### src/rtl/clk_div_pkg.sv
// Shared constants and helpers for the programmable clock divider.
package clk_div_pkg;

  localparam int unsigned DEFAULT_WIDTH = 8;
  localparam int unsigned MIN_RATIO     = 2;

  localparam logic [1:0] ST_IDLE = 2'd0;
  localparam logic [1:0] ST_ARM  = 2'd1;
  localparam logic [1:0] ST_RUN  = 2'd2;

  // Number of clk cycles the pre-correction output is high for ratio n.
  function automatic int unsigned high_cycles(input int unsigned n);
    return (n % 2 == 1) ? (n + 1) / 2 : n / 2;
  endfunction

endpackage

### src/rtl/clk_div_duty_fix.sv
// Half-cycle duty correction for odd ratios: AND of the divided clock with
// a falling-edge delayed copy of itself; bypassed for even ratios.
module clk_div_duty_fix (
  input  logic clk,
  input  logic rst,
  input  logic pre_i,
  input  logic odd_i,
  output logic clk_o
);

  logic neg_q;

  always_ff @(negedge clk or negedge rst) begin
    if (!rst) neg_q <= 1'b0;
    else      neg_q <= pre_i;
  end

  assign clk_o = odd_i ? (pre_i & neg_q) : pre_i;

endmodule

### src/rtl/clk_div_prog.sv
// Programmable clock divider with glitch-free ratio changes at period
// boundaries, a period-start strobe, and optional 50% duty on odd ratios.
module clk_div_prog
  import clk_div_pkg::*;
#(
  parameter int unsigned WIDTH  = DEFAULT_WIDTH,
  parameter bit          DUTY50 = 1'b1
) (
  input  logic             clk,
  input  logic             rst,
  input  logic             en,
  input  logic [WIDTH-1:0] div_ratio,
  output logic             clk_out,
  output logic             tick,
  output logic [WIDTH-1:0] cur_ratio,
  output logic [1:0]       state_o
);

  localparam logic [WIDTH-1:0] ONE = WIDTH'(1);

  logic [1:0]       state_q, state_d;
  logic [WIDTH-1:0] cnt_q, cnt_d;
  logic [WIDTH-1:0] cur_q, cur_d;
  logic             pre_q, pre_d;
  logic             tick_q, tick_d;

  // IDLE: disabled. ARM: ratio latched, period starts on the next edge
  // (a latched ratio of 0 keeps re-sampling div_ratio). RUN: counting.
  always_comb begin
    state_d = state_q;
    cnt_d   = cnt_q;
    cur_d   = cur_q;
    pre_d   = 1'b0;
    tick_d  = 1'b0;
    if (!en) begin
      state_d = ST_IDLE;
      cnt_d   = '0;
    end else begin
      case (state_q)
        ST_IDLE: begin
          cur_d   = div_ratio;
          cnt_d   = '0;
          state_d = ST_ARM;
        end
        ST_ARM: begin
          cnt_d = '0;
          if (cur_q == '0) cur_d = div_ratio;
          else             state_d = ST_RUN;
        end
        ST_RUN: begin
          if (cnt_q == cur_q - ONE) begin
            cur_d = div_ratio;
            cnt_d = '0;
            if (div_ratio == '0) state_d = ST_ARM;
          end else begin
            cnt_d = cnt_q + ONE;
          end
        end
        default: begin
          state_d = ST_IDLE;
          cnt_d   = '0;
        end
      endcase
    end
    // Outputs are registered from next-state values so they align with cnt.
    if (state_d == ST_RUN) begin
      tick_d = (cnt_d == '0);
      pre_d  = (32'(cur_d) >= MIN_RATIO) && (32'(cnt_d) < high_cycles(32'(cur_d)));
    end
  end

  always_ff @(posedge clk or negedge rst) begin
    if (!rst) begin
      state_q <= ST_IDLE;
      cnt_q   <= '0;
      cur_q   <= '0;
      pre_q   <= 1'b0;
      tick_q  <= 1'b0;
    end else begin
      state_q <= state_d;
      cnt_q   <= cnt_d;
      cur_q   <= cur_d;
      pre_q   <= pre_d;
      tick_q  <= tick_d;
    end
  end

  generate
    if (DUTY50) begin : g_duty
      clk_div_duty_fix u_duty_fix (
        .clk   (clk),
        .rst   (rst),
        .pre_i (pre_q),
        .odd_i (cur_q[0]),
        .clk_o (clk_out)
      );
    end else begin : g_plain
      assign clk_out = pre_q;
    end
  endgenerate

  assign tick      = tick_q;
  assign cur_ratio = cur_q;
  assign state_o   = state_q;

endmodule

### config.mk
export PLATFORM = ihp-sg13g2
export DESIGN_NAME = clk_div_prog
export DESIGN_NICKNAME = d
export VERILOG_FILES = /design/src/rtl/clk_div_pkg.sv /design/src/rtl/clk_div_duty_fix.sv /design/src/rtl/clk_div_prog.sv
export SDC_FILE = /design/constraint.sdc
export NUM_CORES = 1
export LEC_CHECK = 0
export ABC_AREA = 1
export BUFFER_PORTS_ARGS = -buffer_cell sg13g2_buf_4
export CAP_MARGIN = 20
export CELL_PAD_IN_SITES_DETAIL_PLACEMENT = 1
export CELL_PAD_IN_SITES_GLOBAL_PLACEMENT = 2
export CORE_ASPECT_RATIO = 2
export CORE_MARGIN = 17
export CORE_UTILIZATION = 37
export CTS_CLUSTER_SIZE = 5
export DETAILED_ROUTE_END_ITERATION = 12
export HOLD_SLACK_MARGIN = 0.06
export PLACE_DENSITY_LB_ADDON = 0.1
export SLEW_MARGIN = 5
export SYNTH_ARGS = -nofsm -noshare
export SYNTH_HDL_FRONTEND = slang
export SYNTH_SLANG_ARGS = --single-unit
### constraint.sdc
create_clock -name clk -period 5.8 [get_ports clk]
set_input_delay 1.16 -clock clk [delete_from_list [all_inputs] [get_ports clk]]
set_output_delay 1.16 -clock clk [all_outputs]
set_load 0.01 [all_outputs]
* After elaboration in Yosys (flattened, before gate mapping)
Index checks and enable logic that the tools add are counted.
** Operators by class
- Reduce and logical (&&, ||, !) cells :: 5
- Multiplexer cells :: 16
- Add/sub/neg operators :: 3
- Bitwise gates (word level) :: 1
- Equality and inequality tests :: 4
- $lt $le $gt $ge :: 2
** Operators by type and width (count)
- $mux W8 :: 7
- $logic_not A8 Y1 :: 3
- $pmux W8 S3 :: 1
- $add A8 B1 Y9 const B :: 1
- $add A8 B1 Y8 const B :: 1
- $eq A8 B8 Y1 :: 1
- $ge A8 B2 Y1 const B :: 1
- $lt A8 B8 Y1 :: 1
- $mux W2 :: 4
- $sub A8 B1 Y8 const B :: 1
- $pmux W2 S3 :: 1
- $eq A2 B2 Y1 const B :: 2
- $mux W1 :: 3
- $eq A2 B1 Y1 const B :: 1
- $logic_not A2 Y1 :: 1
- $and A1 B1 Y1 :: 1
- $logic_and A1 B1 Y1 :: 1
** Storage, ports and cells
- Bits of input ports :: 11
- Output and inout port bits :: 12
- Word-level logic and storage cells :: 37
- Flip-flop bits (word level) :: 21

* Depth between registers and ports, before layout
Gate-level depths: netlist of the first run.
- Word-level depth :: 10
- Mapped depth :: 28
- Gate-level depth less buffers :: 28

* By module
A second synthesis of the first run with hierarchy kept.
** Second synthesis, totals
- Cell total of the unflattened synthesis :: 251
- Area total of the unflattened synthesis :: 2930.1 um^2
** By module, submodules not included
- clk_div_prog :: sequential area each 979.8 um^2, cells an instance 246, area an instance 2846.6 um^2, instances 1
- clk_div_duty_fix :: sequential area each 49.0 um^2, cells an instance 5, area an instance 83.5 um^2, instances 1

==> results.tsv, run 1 <==
stage	metric	value	unit
outcome	status	completed	
clocking	clkLatencyLatePin	190	ps
clocking	cts_setup_buffers	0	
min_path	min_from	cnt_q[0]	
clocking	postCtsHoldBufs	0	
yosys	syn_avg_cell_area	11.5	sq um
finish	finalNetCount	299	
finish	diodes	0	
critical_path	cp.required	4640	ps
floorplan	rows	32	
timing	hold_violations	0	
timing	max-slew-margin-rel	86.1	%
global_route	antenna_found_initial	0	
global_route	grt_max_degree	9	
timing	setup_viol	0	
clocking	cts_root_buf	buf_4	
critical_path	critical_path_arrival	3470	ps
routing	avgViaCountPerCell	5.54	
finish	nFillCells	612	
floorplan	dieHeight	160	microns
critical_path	worstSetupPathType	register to output port	
placed_design	gp_congestion	0.450	
yosys	yosysWarnings	1	
clocking	numCtsBuffers	5	
yosys	synthCells	257	
min_path	hold_end	cnt_q[0]	
timing	drv_slew	0	
routing	dr_wl_metal4	187	microns
timing	drv_fanout	0	
critical_path	r2r_end	g_duty.u_duty_fix.neg_q	
routing	wl_metal2	4.27	mm
floorplan	core	0.00755	sq mm
yosys	ys.flop_type	dfrbpq_1	
global_route	grt_usage	6.20	%
timing	fin_skew	2.67	ps
min_path	min_path_cells	1	
power	p_leak	241	nW
clocking	cts_sinks	21	
power	powerDensity	161	mW/mm^2
timing	finalSetupTns	0	ps
routing	route.metal3.wl	2.15	mm
yosys	netlist_top_cells_area	dfrbpq_1 (35%), nand2_1 (17%), nor2_1 (8.4%)	
routing	vias	1600	
job	max_cap_viol_count	0	
floorplan	start_util	39.1	%
global_route	grt_pass1_vias	1629	
finish	fin_area	0.00337	sq mm
placed_design	hpwl	5.73	mm
floorplan	dieArea	0.0156	sq mm
routing	firstDrtPassIters	4	
yosys	netlist.area_leader.share	34.9	%
timing	hold_ws	306	ps
critical_path	crit_path_end_kind	output port	
yosys	synth_area	0.00295	sq mm
yosys	ys_types	27	
global_route	grt_overflow_total	0	
clocking	cts_resized	0	
routing	wirelength	6.61	mm
finish	drive_gt1_share	15.2	%
global_route	grt_pass1_wl	10.3	mm
yosys	yosys.area.top_type	dfrbpq_1	
routing	ant_nets	0	
min_path	min_path_type	register to register	
critical_path	worstRegToRegCells	0	
critical_path	reg2reg_from	pre_q	
placed_design	portBuffers	22	
clocking	cts_tree	built	
power	peakVddDrop	2000	uV
critical_path	crit_path_max_fanout	1	
yosys	ys_seq_area_share	34.9	%
routing	drc_errors	0	
finish	area_growth	14.1	%
floorplan	die_x	97.1	microns
routing	detail_route.wl_per_cell	22.9	microns
clocking	clk_path_buf_depth	2	
timing	rsz0062_at_grt	false	
critical_path	reg2reg_slack	2600	ps
routing	drt-initial-drc-count	57	
timing	worst_pin_slew	348	ps
floorplan	ioPinCount	23	
yosys	synth_nets	268	
floorplan	taps	0	
clocking	path_clk_slew	40	ps
placed_design	placed_cell_area	0.00328	sq mm
clocking	htree_levels	2	
critical_path	cp-start-kind	register	
yosys	ys_seq_elements	21	
## cells by family after synthesis
logic type | after synthesis | share of synthesized area, %
compound gates | 31 | 10.3
xor+xnor | 8 | 3.94
buf+inv | 46 | 8.92
flops | 21 | 34.9
simple gates | 151 | 41.9
## per-layer routing
metal / GRT usage [%] / part of all wire [%]
Metal3: 7.36 / 33
Metal4: 0.185 / 2.8
Metal2: 18.6 / 65
Metal5: 0 / 0
## area by class of cell
type | count | area, sq um | share of cell area [%]
clock inverter | 4 | 21.8 | 0.647
sequential | 21 | 1030 | 30.6
multi-input combinational | 190 | 1660 | 49.3
inverter | 43 | 236 | 7.01
timing repair buffer | 26 | 348 | 10.4
clock buffer | 5 | 72.6 | 2.16
## critical path, stage by stage, from the launching register on
cell and delay, ps:
dfrbpq_1 170, nor2_1 30, nor2b_1 70, buf_4 110
## worst max path at each step
stage	from	end	cells past startpoint
floorplan	g_duty.u_duty_fix.neg_q	clk_out	2
global placement	g_duty.u_duty_fix.neg_q	clk_out	3
detailed placement	g_duty.u_duty_fix.neg_q	clk_out	3
CTS	g_duty.u_duty_fix.neg_q	clk_out	3
global route	g_duty.u_duty_fix.neg_q	clk_out	3
finish	g_duty.u_duty_fix.neg_q	clk_out	3
## stage by stage
stage / setup slack [ps] / total power, mW / cells / utilization [%]
after floorplan: 1460 / 0.399 / 257 / -
after global routing: 1120 / 0.581 / 289 / 44.6
final: 1170 / 0.541 / 289 / 44.6
after CTS: 1160 / 0.546 / 289 / 44.6
after global placement: 1390 / 0.478 / 281 / 43.4
after detailed placement: 1370 / 0.479 / 281 / 43.4
## sequential cells by signal, summed over array words and instances (netlist names)
name	count
cnt_q	8
pre_q	1
g_duty.u_duty_fix.neg_q	1
tick	1
cur_ratio	8
state_o	2
## synthesized netlist by cell type (2+ instances only)
cell and count:
a22oi_1 5, nor4_1 3, dfrbpq_1 21, inv_1 43, nand2_2 9, xor2_1 2, nand3_1 9, nor2_2 2
nor2b_1 5, nand4_1 2, xnor2_1 6, nand2b_1 4, nor2_1 34, nor3_1 10, a21oi_2 2, o21ai_1 11
a21oi_1 12, nand2_1 68
## power breakdown
group	switching [mW]	internal (mW)
registers	0.0194	0.233
clock network	0.0345	0.0339
logic	0.130	0.0904
total	0.184	0.357
## cell usage in the layout (no fill, tap or decap)
cell	instances
and3_1	1
nor2_1	34
a21oi_1	12
nand2_1	68
xor2_1	2
inv_2	1
nor3_2	1
inv_1	46
nor4_1	3
a21o_1	1
dfrbpq_1	21
nor2b_2	1
nand2b_1	4
nor2_2	2
buf_1	4
buf_4	27
a21oi_2	2
nor2b_1	5
a22oi_1	5
nand2_2	9
nand3_1	9
nand4_1	2
o21ai_1	11
nor3_1	10
nand3b_1	1
xnor2_1	6
nand2b_2	1
No activity file was read; power rests on OpenSTA's default activity.
==> run 2: changes to the inputs <==
--- a/config.mk
+++ b/config.mk
@@ -5,14 +5,14 @@
 export SDC_FILE = /design/constraint.sdc
 export NUM_CORES = 1
 export LEC_CHECK = 0
-export ABC_AREA = 1
+export ABC_AREA = 0
 export BUFFER_PORTS_ARGS = -buffer_cell sg13g2_buf_4
 export CAP_MARGIN = 20
 export CELL_PAD_IN_SITES_DETAIL_PLACEMENT = 1
 export CELL_PAD_IN_SITES_GLOBAL_PLACEMENT = 2
 export CORE_ASPECT_RATIO = 2
 export CORE_MARGIN = 17
-export CORE_UTILIZATION = 37
+export CORE_UTILIZATION = 33
 export CTS_CLUSTER_SIZE = 5
 export DETAILED_ROUTE_END_ITERATION = 12
 export HOLD_SLACK_MARGIN = 0.06
==> constraint.sdc (replaced) <==
create_clock -name clk -period 3.74 [get_ports clk]
set_input_delay 0.748 -clock clk [delete_from_list [all_inputs] [get_ports clk]]
set_output_delay 0.748 -clock clk [all_outputs]
set_load 0.01 [all_outputs]
==> results.tsv, run 2 <==
stage	metric	value	unit	change
clocking	numCtsBuffers	5		unchanged
clocking	cts_setup_buffers	0		unchanged
yosys	netlist_top_cells_area	dfrbpq_1 (35%), a21oi_1 (5.9%), a221oi_1 (5.4%)		
floorplan	ioPinCount	23		unchanged
power	powerDensity	241	mW/mm^2	+50%
critical_path	critical_path_arrival	2480	ps	-990 ps
placed_design	dp.cells	240		-15%
finish	drive_gt1_share	15.3	%	+0.098 points
yosys	synth_nets	225		-16%
finish	finalNetCount	258		-14%
critical_path	cp-start-kind	register		
floorplan	core	0.00851	sq mm	+13%
power	p_comb_share	38.6	%	-2.1 points
clocking	postCtsHoldBufs	0		unchanged
routing	firstDrtPassIters	4		unchanged
critical_path	critPathLaunch	g_duty.u_duty_fix.neg_q		
floorplan	dieHeight	167	microns	+4.5%
finish	fin_util	39.4	%	-5.2 points
floorplan	taps	0		unchanged
yosys	yosysWarnings	1		unchanged
placed_design	place_ws	715	ps	-657 ps
yosys	synth_commonest_cells	inv_1 (22), dfrbpq_1 (21), a21oi_1 (19), o21ai_1 (16), nor2_1 (15)		
yosys	ys.flop_type	dfrbpq_1		
power	power_frac_clock	14.1	%	+1.4 points
routing	detail_route.wl_per_cell	29.9	microns	+31%
yosys	ys_seq_elements	21		unchanged
yosys	synthCells	214		-17%
power	power_switching	268	uW	+46%
critical_path	crit_path_end_kind	output port		
min_path	min_path_type	register to register		
power	swShare	33.2	%	-0.75 points
job	max_cap_viol_count	0		unchanged
floorplan	dieArea	0.0169	sq mm	+8.3%
clocking	cts_root_buf	buf_4		
finish	layout_commonest_cell	buf_4		
routing	vias	1680		+5.0%
critical_path	r2r_end	pre_q		
timing	rsz0062_at_grt	false		
yosys	netlist.area_leader.share	35.0	%	+0.15 points
clocking	cts_resized	0		unchanged
finish	fin_area	0.00336	sq mm	-0.27%
timing	drv_slew	0		unchanged
critical_path	worstSetupPathType	register to output port		
routing	drt-initial-drc-count	103		+81%
finish	final_cells	248		-14%
critical_path	reg2reg_from	cur_ratio[0]		
placed_design	portBuffers	22		unchanged
placed_design	placed_cell_area	0.00327	sq mm	-0.28%
timing	hold_ws	335	ps	+28.8 ps
finish	area_growth	14.3	%	
yosys	yosys.cell_count.top_type	inv_1		
global_route	grt_pass1_wl	11.8	mm	+14%
global_route	grt_overflow_total	0		unchanged
timing	finalSetupTns	0	ps	unchanged
routing	ant_nets	0		unchanged
floorplan	start_util	34.5	%	-4.6 points
yosys	ys_seq_area_share	35.0	%	+0.15 points
global_route	grt_max_degree	9		unchanged
clocking	path_clk_slew	40	ps	about the same
global_route	antenna_found_initial	0		unchanged
critical_path	crit_path_max_fanout	1		unchanged
yosys	syn_avg_cell_area	13.7	sq um	+20%
clocking	clkLatencyLatePin	200	ps	about the same
timing	drv_fanout	0		unchanged
power	power.internal	539	uW	+51%
clocking	cts_sinks	21		unchanged
global_route	grt_usage	6.42	%	+0.21 points
timing	max-slew-margin-rel	81.4	%	-4.7 points
outcome	status	completed		
power	p_total	808	uW	+49%
clocking	cts_tree	built		
critical_path	cp.required	2990	ps	-1650 ps
finish	mostFrequentLayoutCells	buf_4 (27), inv_1 (25), dfrbpq_1 (21)		
critical_path	worstRegToRegCells	13		+13
routing	drc_errors	0		unchanged
timing	worst_pin_slew	467	ps	+118 ps
finish	diodes	0		unchanged
routing	wirelength	7.42	mm	+12%
floorplan	rows	34		+6.3%
timing	fin_skew	9.43	ps	+6.76 ps
placed_design	hpwl	6.09	mm	+6.3%
clocking	clk_path_buf_depth	2		unchanged
timing	hold_violations	0		unchanged
global_route	grt_pass1_vias	1695		+4.1%
timing	fin_ws	515	ps	-657 ps
power	pwr-share-seq	47.4	%	+0.8 points
routing	avgViaCountPerCell	6.77		+22%
critical_path	cp-endpoint	clk_out		
placed_design	gp_congestion	0.502		+11%
critical_path	reg2reg_slack	1060	ps	-1540 ps
timing	setup_viol	0		unchanged
power	peakVddDrop	1680	uV	-16%
power	p_leak	309	nW	+28%
clocking	htree_levels	2		unchanged
yosys	yosys.area.top_type	dfrbpq_1		
yosys	ys_types	32		+19%
floorplan	die_x	101	microns	+3.7%
yosys	synth_area	0.00294	sq mm	-0.43%
==> run 2: critical path, cell delays in order (launching register included) <==
cell and delay, ps:
dfrbpq_1 170, nand2b_1 60, and2_1 100, buf_4 90
==> run 2: area by class of cell <==
type                            instances  area, sq um
Fill cell                             652         5160
Timing Repair Buffer                   32          392
Multi-Input combinational cell        165         1730
Clock buffer                            5         72.6
Inverter                               21          114
Sequential cell                        21         1030
Clock inverter                          4         21.8
==> run 2: worst min-delay path by stage <==
stage,start,to,cells after the start
after global routing,cnt_q[0],cnt_q[0],1
after floorplan,cnt_q[0],cnt_q[0],1
after CTS,cnt_q[0],cnt_q[0],1
after global placement,cnt_q[0],cnt_q[0],1
final,cnt_q[0],cnt_q[0],1
after detailed placement,cnt_q[0],cnt_q[0],1
==> run 2: cells by family after synthesis <==
kind of cell	Yosys count	synth area share [%]
buf+inv	28	6.18
compound gates	64	23.6
flops	21	35.0
mux	1	0.618
simple gates	87	28.1
xor+xnor	13	6.42
==> run 2: routing by layer <==
layer / part of all wire [%] / up-vias / wire length [microns] / track usage [%]
Metal5: 0 / - / 0 / 0
Metal4: 4.7 / 0 / 346 / 0.247
Metal2: 61 / 782 / 4500 / 18.6
Metal3: 35 / 47 / 2580 / 7.81
Metal1: - / 851 / - / -
==> run 2: power by group through the flow <==
stage               clock network, mW  logic (mW)  registers (mW)
floorplan                     0.00199       0.183           0.393
global placement              0.00199       0.309           0.386
detailed placement            0.00199       0.316           0.388
CTS                             0.116       0.317           0.384
global route                    0.124       0.348           0.388
finish                          0.114       0.311           0.383
==> run 3: changes to the inputs <==
--- a/config.mk
+++ b/config.mk
@@ -8,15 +8,12 @@
 export ABC_AREA = 0
 export BUFFER_PORTS_ARGS = -buffer_cell sg13g2_buf_4
 export CAP_MARGIN = 20
-export CELL_PAD_IN_SITES_DETAIL_PLACEMENT = 1
-export CELL_PAD_IN_SITES_GLOBAL_PLACEMENT = 2
-export CORE_ASPECT_RATIO = 2
 export CORE_MARGIN = 17
-export CORE_UTILIZATION = 33
+export CORE_UTILIZATION = 50
 export CTS_CLUSTER_SIZE = 5
 export DETAILED_ROUTE_END_ITERATION = 12
 export HOLD_SLACK_MARGIN = 0.06
-export PLACE_DENSITY_LB_ADDON = 0.1
+export PLACE_DENSITY = 0.74
 export SLEW_MARGIN = 5
 export SYNTH_ARGS = -nofsm -noshare
 export SYNTH_HDL_FRONTEND = slang
==> results.tsv, run 3 (same netlist as run 2, synthesis figures left out) <==
stage	metric	value	unit	change
timing	finalSetupTns	0	ps	unchanged
clocking	cts_setup_buffers	0		unchanged
finish	nFillCells	308		-53%
timing	rsz0062_at_grt	false		
routing	wl_metal2	3.08	mm	-32%
min_path	min_path_type	register to register		
power	power_frac_clock	13.6	%	-0.5 points
finish	multiInputGateArea	0.00173	sq mm	unchanged
placed_design	place_ws	705	ps	-9.44 ps
finish	fin_util	61.2	%	+22 points
critical_path	critPathLaunch	g_duty.u_duty_fix.neg_q		
timing	fin_ws	503	ps	-12.0 ps
critical_path	critical_path_arrival	2490	ps	about the same
global_route	grt_overflow_total	0		unchanged
routing	vias	1611		-4.1%
clocking	clk_path_buf_depth	2		unchanged
routing	avgViaCountPerCell	6.50		-4.1%
timing	fin_skew	3.58	ps	-5.85 ps
floorplan	dieHeight	111	microns	-34%
critical_path	path_buf_inv	1		unchanged
timing	hold_ws	343	ps	+8.36 ps
routing	firstDrtPassIters	4		unchanged
clocking	cts_tree	built		
finish	fin_area	0.00336	sq mm	unchanged
routing	drc_errors	0		unchanged
placed_design	dp.cells	240		unchanged
routing	detail_route.wl_per_cell	23.3	microns	-22%
routing	ant_nets	0		unchanged
timing	drv_fanout	0		unchanged
routing	dr_wl_metal4	132	microns	-62%
placed_design	placed_cell_area	0.00327	sq mm	unchanged
timing	worst_pin_slew	444	ps	-22.5 ps
timing	hold_violations	0		unchanged
finish	diodes	0		unchanged
finish	seqCellArea	0.00103	sq mm	unchanged
placed_design	gp_congestion	0.471		-6.2%
critical_path	crit_path_max_fanout	1		unchanged
critical_path	r2r_end	pre_q		
placed_design	hpwl	4.66	mm	-23%
critical_path	reg2reg_slack	1100	ps	+40 ps
critical_path	crit_cells	3		unchanged
timing	drv_slew	0		unchanged
finish	drive_gt1_share	15.3	%	unchanged
floorplan	ioPinCount	23		unchanged
floorplan	dieArea	0.0122	sq mm	-27%
finish	finalNetCount	258		unchanged
power	power_switching	248	uW	-7.7%
finish	area_growth	14.3	%	unchanged
critical_path	cp_slowest_cell	dfrbpq_1		
routing	route.metal3.wl	2.56	mm	-0.78%
power	power.internal	539	uW	about the same
critical_path	worstSetupPathType	register to output port		
power	p_comb_share	37.4	%	-1.2 points
critical_path	max_stage_delay	180	ps	about the same
critical_path	cp.required	2990	ps	about the same
finish	mostFrequentLayoutCells	buf_4 (27), inv_1 (25), dfrbpq_1 (21)		
power	peakVddDrop	2310	uV	+37%
floorplan	die_x	111	microns	+9.9%
critical_path	cp-start-kind	register		
clocking	clkLatencyLatePin	190	ps	about the same
clocking	htree_levels	2		unchanged
power	p_leak	146	nW	-53%
global_route	antenna_found_initial	0		unchanged
power	swShare	31.5	%	-1.7 points
critical_path	cp-endpoint	clk_out		
power	p_total	787	uW	-2.6%
critical_path	crit_chain	nand2b_1 -> and2_1 -> buf_4		
floorplan	rows	19		-44%
critical_path	crit_path_end_kind	output port		
outcome	status	completed		
clocking	cts_root_buf	buf_4		
floorplan	start_util	53.6	%	+19 points
timing	setup_viol	0		unchanged
global_route	grt_pass1_wl	9.70	mm	-18%
timing	max-slew-margin-rel	82.3	%	+0.90 points
finish	layout_commonest_cell	buf_4		
global_route	grt_pass1_vias	1574		-7.1%
clocking	postCtsHoldBufs	0		unchanged
global_route	grt_usage	6.93	%	+0.51 points
global_route	grt_max_degree	9		unchanged
critical_path	worstRegToRegCells	12		-1
job	max_cap_viol_count	0		unchanged
routing	wirelength	5.77	mm	-22%
critical_path	reg2reg_from	cur_ratio[0]		
placed_design	portBuffers	22		unchanged
clocking	numCtsBuffers	5		unchanged
clocking	cts_resized	0		unchanged
floorplan	taps	0		unchanged
power	pwr-share-seq	49.0	%	+1.6 points
floorplan	core	0.00548	sq mm	-36%
power	powerDensity	234	mW/mm^2	-2.6%
routing	drt-initial-drc-count	79		-23%
clocking	cts_sinks	21		unchanged
finish	final_cells	248		unchanged
critical_path	cp_top_family	flip-flops		
clocking	path_clk_slew	40	ps	about the same
[run 3: cell counts in the layout (fill, tap and decap cells not counted)]
No cell type changed its count.
[run 3: metal layers]
layer / GRT usage [%] / vias to the layer above / part of all wire [%]
Metal4: 0 / 0 / 2.3
Metal5: 0 / - / 0
Metal1: - / 853 / -
Metal3: 10.7 / 22 / 44
Metal2: 18.0 / 736 / 53
[run 3: power by group through the flow]
stage | logic, mW | registers (mW) | clock network (mW)
3_3_place_gp | 0.291 | 0.388 | 0.00199
2_1_floorplan | 0.183 | 0.393 | 0.00199
6_report | 0.294 | 0.385 | 0.107
4_1_cts | 0.294 | 0.385 | 0.110
5_1_grt | 0.327 | 0.390 | 0.118
3_5_place_dp | 0.293 | 0.389 | 0.00199
[run 3: worst min path at each step]
stage / to / start / depth (start not counted) / slack [ps]
2_1_floorplan: cnt_q[0] / cnt_q[0] / 1 / 280
3_3_place_gp: cnt_q[0] / cnt_q[0] / 1 / 320
3_5_place_dp: cnt_q[0] / cnt_q[0] / 1 / 320
4_1_cts: cnt_q[0] / cnt_q[0] / 1 / 340
5_1_grt: cnt_q[0] / cnt_q[0] / 1 / 350
6_report: cnt_q[0] / cnt_q[0] / 1 / 340
[run 3: layout make-up]
cell class / instances / share of cell area [%]
clock inverters: 4 / 0.649
multi-input cells: 165 / 51.5
flip-flops and latches: 21 / 30.6
clock buffers: 5 / 2.16
repair buffers: 32 / 11.7
inverters: 21 / 3.41
